`config.mk`:
```
export PLATFORM = ihp-sg13g2
export DESIGN_NAME = dpram_access_ctrl_flat
export DESIGN_NICKNAME = d
export VERILOG_FILES = /design/src/rtl/dpram_access_ctrl_if.sv /design/src/rtl/dpram_access_ctrl.sv /design/src/flat_wrapper.sv
export SDC_FILE = /design/constraint.sdc
export NUM_CORES = 1
export LEC_CHECK = 0
export ABC_CLOCK_PERIOD_IN_PS = 1200
export BUFFER_PORTS_ARGS = -buffer_cell sg13g2_buf_2
export CAP_MARGIN = 20
export CORE_AREA = 22 22 89 92
export CTS_CLUSTER_DIAMETER = 200
export DETAILED_ROUTE_END_ITERATION = 8
export DIE_AREA = 0 0 111 114
export PLACE_DENSITY_LB_ADDON = 0.05
export SLEW_MARGIN = 20
export SYNTH_ARGS = -nofsm -noshare
export SYNTH_HDL_FRONTEND = slang
export SYNTH_SLANG_ARGS = --single-unit
```
`constraint.sdc`:
```
create_clock -name clk -period 1.2 [get_ports clk]
set_input_delay 0.06 -clock clk [delete_from_list [all_inputs] [get_ports clk]]
set_output_delay 0.06 -clock clk [all_outputs]
set_load 0.02 [all_outputs]
```
`src/rtl/dpram_access_ctrl_if.sv`:
```
// Client-side bus of the 16x8 dual-port RAM front-end.
// Carries the write request, read request and read response handshakes.
//   master : client side (drives requests, consumes responses)
//   slave  : controller side (accepts requests, produces responses)
// Signals: wr_valid/wr_ready/wr_addr/wr_data, rd_valid/rd_ready/rd_addr,
//          rsp_valid/rsp_ready/rsp_data/rsp_err.
interface dpram_access_ctrl_if #(
  parameter int ADDR_W = 5,
  parameter int DATA_W = 8
);
  logic              wr_valid;
  logic              wr_ready;
  logic [ADDR_W-1:0] wr_addr;
  logic [DATA_W-1:0] wr_data;
  logic              rd_valid;
  logic              rd_ready;
  logic [ADDR_W-1:0] rd_addr;
  logic              rsp_valid;
  logic              rsp_ready;
  logic [DATA_W-1:0] rsp_data;
  logic              rsp_err;

  modport master (
    output wr_valid, wr_addr, wr_data, rd_valid, rd_addr, rsp_ready,
    input  wr_ready, rd_ready, rsp_valid, rsp_data, rsp_err
  );

  modport slave (
    input  wr_valid, wr_addr, wr_data, rd_valid, rd_addr, rsp_ready,
    output wr_ready, rd_ready, rsp_valid, rsp_data, rsp_err
  );
endinterface

```
`src/rtl/dpram_access_ctrl.sv`:
```
// Request front-end placed directly upstream of the 16x8 dual-port RAM.
// Accepts write/read requests, range-checks addresses, drives the RAM pins
// and captures the RAM's registered read data into a one-entry response
// buffer so that clients never see the RAM latency.
// Ports:
//   clk, rst      single rising-edge clock, asynchronous active-high reset
//   bus           client handshakes (dpram_access_ctrl_if.slave)
//   err_cnt       count of out-of-range requests, saturates at 255
//   ram_enb/wr/rd, ram_w_addr, ram_r_addr, ram_w_data -> RAM pins
//   ram_r_data    <- RAM read data, valid the cycle after ram_rd
// Optional feature: define DPRAM_WR_BYPASS_EN to return the written data for a
// same-cycle, same-address in-range write and read (default: old RAM data).
module dpram_access_ctrl #(
  parameter int ADDR_W = 5,
  parameter int DATA_W = 8,
  parameter int DEPTH  = 16
) (
  input  logic              clk,
  input  logic              rst,
  dpram_access_ctrl_if.slave bus,
  output logic [7:0]        err_cnt,
  output logic              ram_enb,
  output logic              ram_wr,
  output logic              ram_rd,
  output logic [ADDR_W-1:0] ram_w_addr,
  output logic [ADDR_W-1:0] ram_r_addr,
  output logic [DATA_W-1:0] ram_w_data,
  input  logic [DATA_W-1:0] ram_r_data
);

  localparam logic [ADDR_W:0] DEPTH_L = (ADDR_W + 1)'(DEPTH);

  logic              wr_rdy;
  logic              rd_rdy;
  logic              wr_fire;
  logic              rd_fire;
  logic              wr_in;
  logic              rd_in;
  logic              wr_bad;
  logic              rd_bad;
  logic [1:0]        bad_n;
  logic [8:0]        err_sum;

  logic              rd_pend;
  logic              rd_err;
  logic              rsp_valid;
  logic [DATA_W-1:0] rsp_data;
  logic              rsp_err;
  logic [DATA_W-1:0] rd_data_sel;

`ifdef DPRAM_WR_BYPASS_EN
  logic              byp_hit;
  logic [DATA_W-1:0] byp_data;
`endif

  // Handshake readiness is gated by rst so that every output reads 0 while
  // the block is held in reset.
  assign wr_rdy  = !rst;
  assign rd_rdy  = !rst && !rd_pend && (!rsp_valid || bus.rsp_ready);
  assign wr_fire = bus.wr_valid && wr_rdy;
  assign rd_fire = bus.rd_valid && rd_rdy;
  assign wr_in   = {1'b0, bus.wr_addr} < DEPTH_L;
  assign rd_in   = {1'b0, bus.rd_addr} < DEPTH_L;
  assign wr_bad  = wr_fire && !wr_in;
  assign rd_bad  = rd_fire && !rd_in;
  assign bad_n   = {1'b0, wr_bad} + {1'b0, rd_bad};
  assign err_sum = {1'b0, err_cnt} + {7'b0, bad_n};

  assign bus.wr_ready  = wr_rdy;
  assign bus.rd_ready  = rd_rdy;
  assign bus.rsp_valid = rsp_valid;
  assign bus.rsp_data  = rsp_data;
  assign bus.rsp_err   = rsp_err;

  always_comb begin
    ram_wr     = 1'b0;
    ram_rd     = 1'b0;
    ram_w_addr = '0;
    ram_r_addr = '0;
    ram_w_data = '0;
    if (wr_fire && wr_in) begin
      ram_wr     = 1'b1;
      ram_w_addr = bus.wr_addr;
      ram_w_data = bus.wr_data;
    end
    if (rd_fire && rd_in) begin
      ram_rd     = 1'b1;
      ram_r_addr = bus.rd_addr;
    end
    ram_enb = ram_wr | ram_rd;
  end

  // Data loaded into the response buffer one edge after acceptance.
  always_comb begin
    rd_data_sel = ram_r_data;
`ifdef DPRAM_WR_BYPASS_EN
    if (byp_hit) rd_data_sel = byp_data;
`endif
    if (rd_err) rd_data_sel = '0;
  end

`ifdef DPRAM_WR_BYPASS_EN
  always_ff @(posedge clk or posedge rst) begin
    if (rst) begin
      byp_hit  <= 1'b0;
      byp_data <= '0;
    end else if (rd_fire) begin
      byp_hit  <= ram_wr && ram_rd && (bus.wr_addr == bus.rd_addr);
      byp_data <= bus.wr_data;
    end
  end
`endif

  always_ff @(posedge clk or posedge rst) begin
    if (rst) begin
      err_cnt   <= '0;
      rd_pend   <= 1'b0;
      rd_err    <= 1'b0;
      rsp_valid <= 1'b0;
      rsp_data  <= '0;
      rsp_err   <= 1'b0;
    end else begin
      err_cnt <= (err_sum > 9'd255) ? 8'hFF : err_sum[7:0];
      rd_pend <= rd_fire;
      if (rd_fire) rd_err <= !rd_in;
      // rd_ready guarantees the buffer is empty (or draining) when a read is
      // accepted, so a pending load never overwrites an unconsumed response.
      if (rd_pend) begin
        rsp_valid <= 1'b1;
        rsp_data  <= rd_data_sel;
        rsp_err   <= rd_err;
      end else if (rsp_valid && bus.rsp_ready) begin
        rsp_valid <= 1'b0;
      end
    end
  end

endmodule

```
`src/flat_wrapper.sv`:
```
// flat-port wrapper written by rule: the top's interface ports become plain ports
module dpram_access_ctrl_flat 
#(
  parameter int ADDR_W = 5,
  parameter int DATA_W = 8,
  parameter int DEPTH  = 16
)
  (clk, rst, err_cnt, ram_enb, ram_wr, ram_rd, ram_w_addr, ram_r_addr, ram_w_data, ram_r_data, bus_wr_valid, bus_wr_addr, bus_wr_data, bus_rd_valid, bus_rd_addr, bus_rsp_ready, bus_wr_ready, bus_rd_ready, bus_rsp_valid, bus_rsp_data, bus_rsp_err);
  dpram_access_ctrl_if #(.ADDR_W(ADDR_W), .DATA_W(DATA_W)) bus_i ();
  input  logic clk;
  input  logic rst;
  output logic [7:0] err_cnt;
  output logic ram_enb;
  output logic ram_wr;
  output logic ram_rd;
  output logic [ADDR_W-1:0] ram_w_addr;
  output logic [ADDR_W-1:0] ram_r_addr;
  output logic [DATA_W-1:0] ram_w_data;
  input  logic [DATA_W-1:0] ram_r_data;
  input wire logic [$bits(bus_i.wr_valid)-1:0] bus_wr_valid;
  input wire logic [$bits(bus_i.wr_addr)-1:0] bus_wr_addr;
  input wire logic [$bits(bus_i.wr_data)-1:0] bus_wr_data;
  input wire logic [$bits(bus_i.rd_valid)-1:0] bus_rd_valid;
  input wire logic [$bits(bus_i.rd_addr)-1:0] bus_rd_addr;
  input wire logic [$bits(bus_i.rsp_ready)-1:0] bus_rsp_ready;
  output wire logic [$bits(bus_i.wr_ready)-1:0] bus_wr_ready;
  output wire logic [$bits(bus_i.rd_ready)-1:0] bus_rd_ready;
  output wire logic [$bits(bus_i.rsp_valid)-1:0] bus_rsp_valid;
  output wire logic [$bits(bus_i.rsp_data)-1:0] bus_rsp_data;
  output wire logic [$bits(bus_i.rsp_err)-1:0] bus_rsp_err;
  assign bus_i.wr_valid = bus_wr_valid;
  assign bus_i.wr_addr = bus_wr_addr;
  assign bus_i.wr_data = bus_wr_data;
  assign bus_i.rd_valid = bus_rd_valid;
  assign bus_i.rd_addr = bus_rd_addr;
  assign bus_i.rsp_ready = bus_rsp_ready;
  assign bus_wr_ready = bus_i.wr_ready;
  assign bus_rd_ready = bus_i.rd_ready;
  assign bus_rsp_valid = bus_i.rsp_valid;
  assign bus_rsp_data = bus_i.rsp_data;
  assign bus_rsp_err = bus_i.rsp_err;
  dpram_access_ctrl #(.ADDR_W(ADDR_W), .DATA_W(DATA_W), .DEPTH(DEPTH)) u_core (.clk(clk), .rst(rst), .bus(bus_i), .err_cnt(err_cnt), .ram_enb(ram_enb), .ram_wr(ram_wr), .ram_rd(ram_rd), .ram_w_addr(ram_w_addr), .ram_r_addr(ram_r_addr), .ram_w_data(ram_w_data), .ram_r_data(ram_r_data));
endmodule
```
==> flow_summary.ini, run 1 <==
[outcome]
status = completed

[synthesis]
yosysWarningCount = 1
seq_area_frac_synth = 0.525
synth_common_cells = sg13g2_dfrbpq_1, sg13g2_and2_1, sg13g2_inv_1, sg13g2_a22oi_1, sg13g2_nand2_1
synth_cell_types = 29
ys_ff_latch = 20
synthesis.area_per_instance_sq_um = 17.0
synthesis.instances = 110
synth.top_cell.area_share = 0.525
yosys.cell_count.top_type = sg13g2_dfrbpq_1
yosysTopAreaCell = sg13g2_dfrbpq_1
synth_flop_cell = sg13g2_dfrbpq_1
synthTopCellsByArea = sg13g2_dfrbpq_1, sg13g2_and2_1, sg13g2_a22oi_1, sg13g2_mux2_1, sg13g2_inv_1
syn-cell-area_sq_um = 1870

[routing]
routed_wire_length_per_instance_um = 25.0
drtAntennaViolNets = 0
first_pass_iters = 4
first_iter_violations = 34
metal3_length_um = 1790
wirelength_um = 4820
wl_metal2_um = 2980
route.detailed.drc = 0
vias_per_cell = 5.12
wl_metal4_um = 50
via_count = 989

[min_path]
hp-class = in2reg

[timing]
final_setup_violating_endpoints = 0
layout_worst_path_cycle_share = 0.919
tightestPinTransition_ps = 385
finalClockSkew_ps = 6.52
slew_violations = 0
finalHoldWorstSlack_ps = 46.2
setup-tns-final_ps = 0
worst_slew_margin_rel = 0.846
timing.final.crit_period_ps = 1100
fmax_ghz = 0.907
grt_setup_unrepaired = false
final_hold_viol_count = 0
drv_fanout = 0
worst_slack_ps = 97.5

[critical_path]
cp_num_cells = 6
timing.critical_path.arrival_ps = 1180
reg2regPathDepth = 6
startpoint_type = register
endpoint = u_core.err_cnt[6]
worstPathMaxFanout = 6
worstPathRequired_ps = 1270
startpoint = u_core.bus.rsp_valid
crit_path_top_delay_cell = sg13g2_dfrbpq_1
cp.buffers_inverters = 1
worst_path_dominant_cell_family = simple AND/OR/NAND/NOR gates
max_stage_delay_ps = 190
regToRegEndpoint = u_core.err_cnt[6]
end_kind = register
timing.reg2reg.setup_slack_ps = 100
path_cells = nor2b_2 > nor3_2 > a221oi_1 > buf_2 > nor4_2 > mux2_1
timing.rr.start = u_core.bus.rsp_valid
kind_of_critical_path = reg2reg

[cts]
clkLatencyLatePin_ps = 190
clock_tree_from_tritoncts = done
clk_root_buffer_cell = sg13g2_buf_2
ctsHtreeMaxLevel = 2
clk_pin_slew_worst_setup_hold_paths_ps = 50
numCtsBuffers = 5
max-clock-path-buffers = 2
cts_hold_repair.buffers = 0
clkSinkCount = 20

[floorplanning]
floorplan.initialDensity = 0.411
floorplan.rows = 18
num_io_pins = 72
num_tap_cells = 0
die_width_um = 111
die_area_sq_um = 12700
core_sq_um = 4540
die_height_um = 114

[pwr]
leakage_power_uw = 0.134
peakVddDrop_mv = 9.57
pwr_density_cell_nw_per_um2 = 741

[final_layout]
layout.nets = 226
postLayoutCoreUtil = 0.580
drive_above_1_share = 0.456
area.growth.synth_to_final_pct = 41.0
stdcell_area_sq_um = 2630
antenna_cells = 0

[placement]
post_dp_cell_area_sq_um = 2560
gp_congestion = 0.558
placement.setup.worst_slack_ps = 68.0
place_hpwl_um = 4110
portBuffers = 69

[grt]
largest_net_degree_at_the_start_of_global_routing = 9
antenna_found_initial = 0
grt_overflow_total = 0
grt.total_usage = 0.0544
first_global_vias = 998
grt_first_pass_wirelength_um = 7110

[run]
maxCapViolCount = 0
==> routing by layer <==
| metal | vias up | share of wire | track usage |
|---|---|---|---|
| Metal5 | - | 0 | 0 |
| Metal4 | 0 | 0.010 | 0 |
| Metal3 | 10 | 0.37 | 0.0734 |
| Metal2 | 433 | 0.62 | 0.157 |
| Metal1 | 546 | - | - |
==> worst min-delay path: cells and delay by family <==
family	cells	cell delay, ps
AO/OA/AOI/OAI	1	60
buffers and inverters	2	90
==> worst min path at each step <==
| stage | start | endpoint | cells after the start | slack, ps |
|---|---|---|---|---|
| floorplan | bus_rd_valid | u_core.rd_pend | 2 | 160 |
| global placement | ram_r_data[1] | u_core.bus.rsp_data[1] | 3 | 240 |
| detailed placement | ram_r_data[5] | u_core.bus.rsp_data[5] | 3 | 240 |
| CTS | ram_r_data[5] | u_core.bus.rsp_data[5] | 3 | 40 |
| global route | ram_r_data[0] | u_core.bus.rsp_data[0] | 3 | 20 |
| finish | ram_r_data[5] | u_core.bus.rsp_data[5] | 3 | 50 |
==> per-stage QoR <==
step / instances / total power (uW)
5_1_grt: 193 / 2050
2_1_floorplan: 111 / 1520
4_1_cts: 190 / 1970
6_report: 193 / 1950
3_5_place_dp: 185 / 1760
3_3_place_gp: 185 / 1750
==> cell type report <==
type	instances	area, sq um
Inverter	16	87.1
Sequential cell	20	980
Timing Repair Buffer	80	728
Fill cell	261	1910
Multi-Input combinational cell	70	778
Tie cell	2	14.5
Clock buffer	5	45.4
==> logic make-up after synthesis <==
group | count (synthesis) | synth area share
DFF | 20 | 0.525
buffers and inverters | 19 | 0.0583
xor gates and xnor gates | 1 | 0.00778
muxes | 6 | 0.0593
and+or+nand+nor | 47 | 0.253
AOI/OAI and AO/OA | 16 | 0.0931
other | 1 | 0.00389
==> state kept, by name, summed over array words and instances, names as in the netlist <==
signal / flops
u_core.bus.rsp_err: 1
u_core.rd_err: 1
u_core.bus.rsp_data: 8
u_core.rd_pend: 1
u_core.bus.rsp_valid: 1
u_core.err_cnt: 8
==> cell usage in the layout (no fill, tap or decap), types with 2 or more instances in the layout <==
cell,instances
sg13g2_nor2b_1,2
sg13g2_nand3b_1,2
sg13g2_tielo,2
sg13g2_buf_1,7
sg13g2_a21oi_1,2
sg13g2_o21ai_1,2
sg13g2_buf_2,77
sg13g2_dfrbpq_1,20
sg13g2_and3_1,2
sg13g2_and2_1,16
sg13g2_nor3_1,3
sg13g2_nor2_2,2
sg13g2_nor4_2,2
sg13g2_inv_1,16
sg13g2_nand2_1,5
sg13g2_nor2_1,3
sg13g2_mux2_1,5
sg13g2_a22oi_1,9
sg13g2_nand3_1,2
sg13g2_a21o_1,2
==> power breakdown <==
group          total (uW)  switching (uW)  internal [uW]
Clock                 214             131           82.8
Combinational         513             275            238
Sequential           1220             101           1120
==> timing repair <==
| item | 4_1_cts | 5_1_grt |
|---|---|---|
| resized for setup | 1 | 2 |
| pin swaps | 0 | 3 |
| setup buffers | 0 | 3 |
| setup endpoints to repair | 5 | 5 |
(Power assumes the default switching activity.)
==> inputs of run 2 (changes only) <==
Settings changed: BUFFER_PORTS_ARGS -buffer_cell sg13g2_buf_2 to -buffer_cell sg13g2_buf_4.
==> flow_summary.ini, run 2 (synthesis results as in run 1) <==
[cts]
clock_tree_from_tritoncts = done
clk_root_buffer_cell = sg13g2_buf_2
ctsHtreeMaxLevel = 2
clkLatencyLatePin_ps = 190
clkSinkCount = 20
cts_hold_repair.buffers = 0
numCtsBuffers = 5
max-clock-path-buffers = 2
clk_pin_slew_worst_setup_hold_paths_ps = 50

[critical_path]
crit_path_top_delay_cell = sg13g2_dfrbpq_2
max_stage_delay_ps = 190
timing.critical_path.arrival_ps = 1190
end_kind = register
path_cells = nor2b_2 > nor3_2 > a221oi_1 > buf_2 > nor4_2 > mux2_1
worstPathMaxFanout = 6
startpoint = u_core.bus.rsp_valid
kind_of_critical_path = reg2reg
startpoint_type = register
worstPathRequired_ps = 1280
timing.rr.start = u_core.bus.rsp_valid

[final_layout]
area.growth.synth_to_final_pct = 63.3
layout.nets = 228
layoutNonFillerInstCount = 195
mostFrequentLayoutCell = sg13g2_buf_4
top_flop_regs = u_core.bus.rsp_data: 8 flops, u_core.err_cnt: 8 flops
nFillCells = 224
antenna_cells = 0
register_area_sq_um = 982
layout_common_cells = sg13g2_buf_4, sg13g2_dfrbpq_1, sg13g2_inv_1, sg13g2_and2_1, sg13g2_buf_1
drive_above_1_share = 0.446
multi_input_combinational_cell_area_sq_um = 778
stdcell_area_sq_um = 3050

[routing]
drtAntennaViolNets = 0
wirelength_um = 5030
wl_metal2_um = 3110
first_iter_violations = 46
metal3_length_um = 1840
routed_wire_length_per_instance_um = 25.8
first_pass_iters = 4
vias_per_cell = 5.11
route.detailed.drc = 0
wl_metal4_um = 75
via_count = 997

[timing]
grt_setup_unrepaired = true
layout_worst_path_cycle_share = 0.930
final_setup_violating_endpoints = 0
final_hold_viol_count = 0
drv_fanout = 0
fmax_ghz = 0.896
worst_slew_margin_rel = 0.850
slew_violations = 0
finalClockSkew_ps = 5.41
tightestPinTransition_ps = 377
timing.final.crit_period_ps = 1120

[min_path]
hp-class = in2reg
hold_path.startpoint = ram_r_data[7]

[placement]
place_hpwl_um = 4350
dp.cells = 186
gp_congestion = 0.549
portBuffers = 69
post_dp_cell_area_sq_um = 2940

[floorplanning]
die_height_um = 114
floorplan.initialDensity = 0.411
core_sq_um = 4540
floorplan.rows = 18
die_area_sq_um = 12700
num_io_pins = 72
die_width_um = 111
num_tap_cells = 0

[grt]
antenna_found_initial = 0
grt_first_pass_wirelength_um = 7570
largest_net_degree_at_the_start_of_global_routing = 9
grt_overflow_total = 0
first_global_vias = 1059
grt.total_usage = 0.0581

[pwr]
peakVddDrop_mv = 4.09
p_total_uw = 2060
pwr_density_cell_nw_per_um2 = 677
leakage_power_uw = 0.121

[run]
maxCapViolCount = 0

[outcome]
status = completed
run 2: cell count changes in the layout (fill, tap and decap cells not counted), sizes merged:
cell,delta
buf,+2
run 2: layer usage:
metal   vias up  global-route usage  share of wire
Metal1      552                   -              -
Metal2      432               0.170           0.62
Metal3       13              0.0763           0.37
Metal4        0                   0          0.015
Metal5        -                   0              0
run 2: path summary, 6_finish.rpt:
check	end	depth (start not counted)	slack [ps]
worst min register to register	u_core.bus.rsp_data[5]	2	330
worst max-delay path	u_core.err_cnt[6]	6	80
worst max register to register	u_core.err_cnt[6]	6	80
max in group asynchronous	u_core.bus.rsp_data[0]	3	790
min in group asynchronous	u_core.bus.rsp_err	2	130
worst min-delay path	u_core.bus.rsp_data[7]	3	50
run 2: final cells by class:
cell class                      instances  share of cell area
Sequential cell                        20               0.322
Tie cell                                2             0.00476
Timing Repair Buffer                   82               0.374
Inverter                               16              0.0286
Multi-Input combinational cell         70               0.255
Clock buffer                            5              0.0149
run 2: metrics by stage:
step                      setup WS [ps]   util  setup TNS [ps]  hold slack, ps
after CTS                          20.1  0.660               0            24.6
after global routing              -10.5  0.671           -28.6            27.9
after floorplan                    3.14      -               0             162
after global placement              110  0.647               0             240
final                              84.5  0.671               0            45.1
after detailed placement           49.0  0.647               0             244
run 2: power breakdown:
part | switching, uW | internal [uW] | total (uW)
clock network | 132 | 82.8 | 215
registers | 107 | 1120 | 1230
logic | 279 | 338 | 617
run 2: timing repair:
item | 4_1_cts | 5_1_grt
pin swaps | 1 | 4
endpoints found under the setup margin | 6 | 8
setup buffers | 1 | 3
resized for setup | 2 | 5
run 2: critical path, delay by kind of cell (launching register included):
family | cells | cell delay [ps]
and+or+nand+nor | 3 | 380
DFF | 1 | 190
muxes | 1 | 180
buffers and inverters | 1 | 140
AOI/OAI and AO/OA | 1 | 110
==> inputs of run 3 (changes only) <==
Settings changed: SETUP_SLACK_MARGIN from default to 0.4.
==> flow_summary.ini, run 3 (synthesis results as in run 1) <==
[grt]
antenna_found_initial = 0
grt_overflow_total = 0
largest_net_degree_at_the_start_of_global_routing = 9
first_global_vias = 1107
grt_first_pass_wirelength_um = 7730
grt.total_usage = 0.0575

[timing]
layout_worst_path_cycle_share = 0.946
tightestPinTransition_ps = 227
setup-tns-final_ps = 0
final_hold_viol_count = 0
drv_fanout = 0
timing.final.crit_period_ps = 1130
fmax_ghz = 0.881
grt_setup_unrepaired = true
finalClockSkew_ps = 7.82
worst_slack_ps = 65.2
final_setup_violating_endpoints = 0
worst_slew_margin_rel = 0.909
slew_violations = 0

[routing]
wirelength_um = 5250
via_count = 1036
route.detailed.drc = 0
first_pass_iters = 4
first_iter_violations = 22
routed_wire_length_per_instance_um = 25.9
vias_per_cell = 5.10
drtAntennaViolNets = 0

[cts]
numCtsBuffers = 5
clk_root_buffer_cell = sg13g2_buf_2
ctsHtreeMaxLevel = 2
clock_tree_from_tritoncts = done
clk_pin_slew_worst_setup_hold_paths_ps = 60
max-clock-path-buffers = 2
clkSinkCount = 20
clkLatencyLatePin_ps = 190

[final_layout]
antenna_cells = 0
top_flop_regs = u_core.bus.rsp_data: 8 flops, u_core.err_cnt: 8 flops
mostFrequentLayoutCell = sg13g2_buf_4
nFillCells = 213
layout_common_cells = sg13g2_buf_4, sg13g2_dfrbpq_1, sg13g2_inv_1
layout.nets = 233
drive_above_1_share = 0.502
area.growth.synth_to_final_pct = 70.2

[critical_path]
timing.reg2reg.setup_slack_ps = 70
timing.critical_path.arrival_ps = 1210
regToRegEndpoint = u_core.err_cnt[6]
reg2regPathDepth = 7
kind_of_critical_path = reg2reg
worstPathRequired_ps = 1280
startpoint_type = register
end_kind = register
worstPathMaxFanout = 6
timing.rr.start = u_core.bus.rsp_valid

[floorplanning]
num_tap_cells = 0
die_height_um = 114
die_area_sq_um = 12700
floorplan.initialDensity = 0.411
core_sq_um = 4540
floorplan.rows = 18
die_width_um = 111
num_io_pins = 72

[min_path]
timing.hold.worst_endpoint = u_core.bus.rsp_data[3]
whs_path_depth = 3
hp-class = in2reg
hold_path.startpoint = ram_r_data[3]

[placement]
gp_congestion = 0.587
place_hpwl_um = 4200
placement.setup.worst_slack_ps = 75.4
portBuffers = 69

[pwr]
peakVddDrop_mv = 4.28
p_total_uw = 2140
leakage_power_uw = 0.117
pwr_density_cell_nw_per_um2 = 673

[run]
maxCapViolCount = 0

[outcome]
status = completed
-- run 3: layout make-up --
class | count | area (sq um) | area share
Inverter | 16 | 87.1 | 0.0274
Sequential cell | 20 | 983 | 0.310
Clock buffer | 8 | 67.1 | 0.0211
Multi-Input combinational cell | 70 | 818 | 0.258
Timing Repair Buffer | 87 | 1210 | 0.380
Tie cell | 2 | 14.5 | 0.00457
-- run 3: where the power goes --
group	switching, uW	internal [uW]
Sequential	110	1120
Clock	144	111
Combinational	289	359
Total	543	1590
-- run 3: what timing repair did --
| action | in CTS | in global routing |
|---|---|---|
| hold buffers | 0 | 0 |
| setup buffers | 8 | 2 |
| pin swaps | 8 | 4 |
| endpoints found under the setup margin | 26 | 32 |
| gates resized for setup | 14 | 5 |
-- run 3: layer usage --
metal / GRT usage / vias to the layer above / routed length, um
Metal1: - / 565 / -
Metal2: 0.165 / 449 / 3230
Metal3: 0.0780 / 22 / 1900
Metal4: 0 / 0 / 116
Metal5: 0 / - / 0
-- run 3: how the worst max path moves through the flow --
stage	start	end	slack (ps)	depth (start not counted)
after global routing	u_core.bus.rsp_valid	ram_r_addr[2]	20	7
after global placement	rst	u_core.err_cnt[5]	100	7
after detailed placement	rst	u_core.err_cnt[6]	80	7
after floorplan	u_core.bus.rsp_valid	u_core.err_cnt[6]	40	5
after CTS	u_core.bus.rsp_valid	ram_enb	80	7
final	u_core.bus.rsp_valid	u_core.err_cnt[6]	70	7
-- run 3: critical path, cell delays in order, from the launching register on --
cell and delay, ps:
sg13g2_dfrbpq_2 190, sg13g2_nor2b_2 100, sg13g2_nor3_2 90, sg13g2_buf_1 90, sg13g2_a221oi_1 90, sg13g2_buf_2 150
sg13g2_nor4_2 140, sg13g2_mux2_1 190
-- run 3: per-stage QoR --
step / std cells / cell area (sq um) / hold slack, ps / util
2_1_floorplan: 111 / 1890 / 168 / -
3_3_place_gp: 185 / 2930 / 238 / 0.645
3_5_place_dp: 185 / 2930 / 241 / 0.645
4_1_cts: 201 / 3150 / 40.6 / 0.693
5_1_grt: 203 / 3180 / 41.7 / 0.700
6_report: 203 / 3180 / 48.2 / 0.700
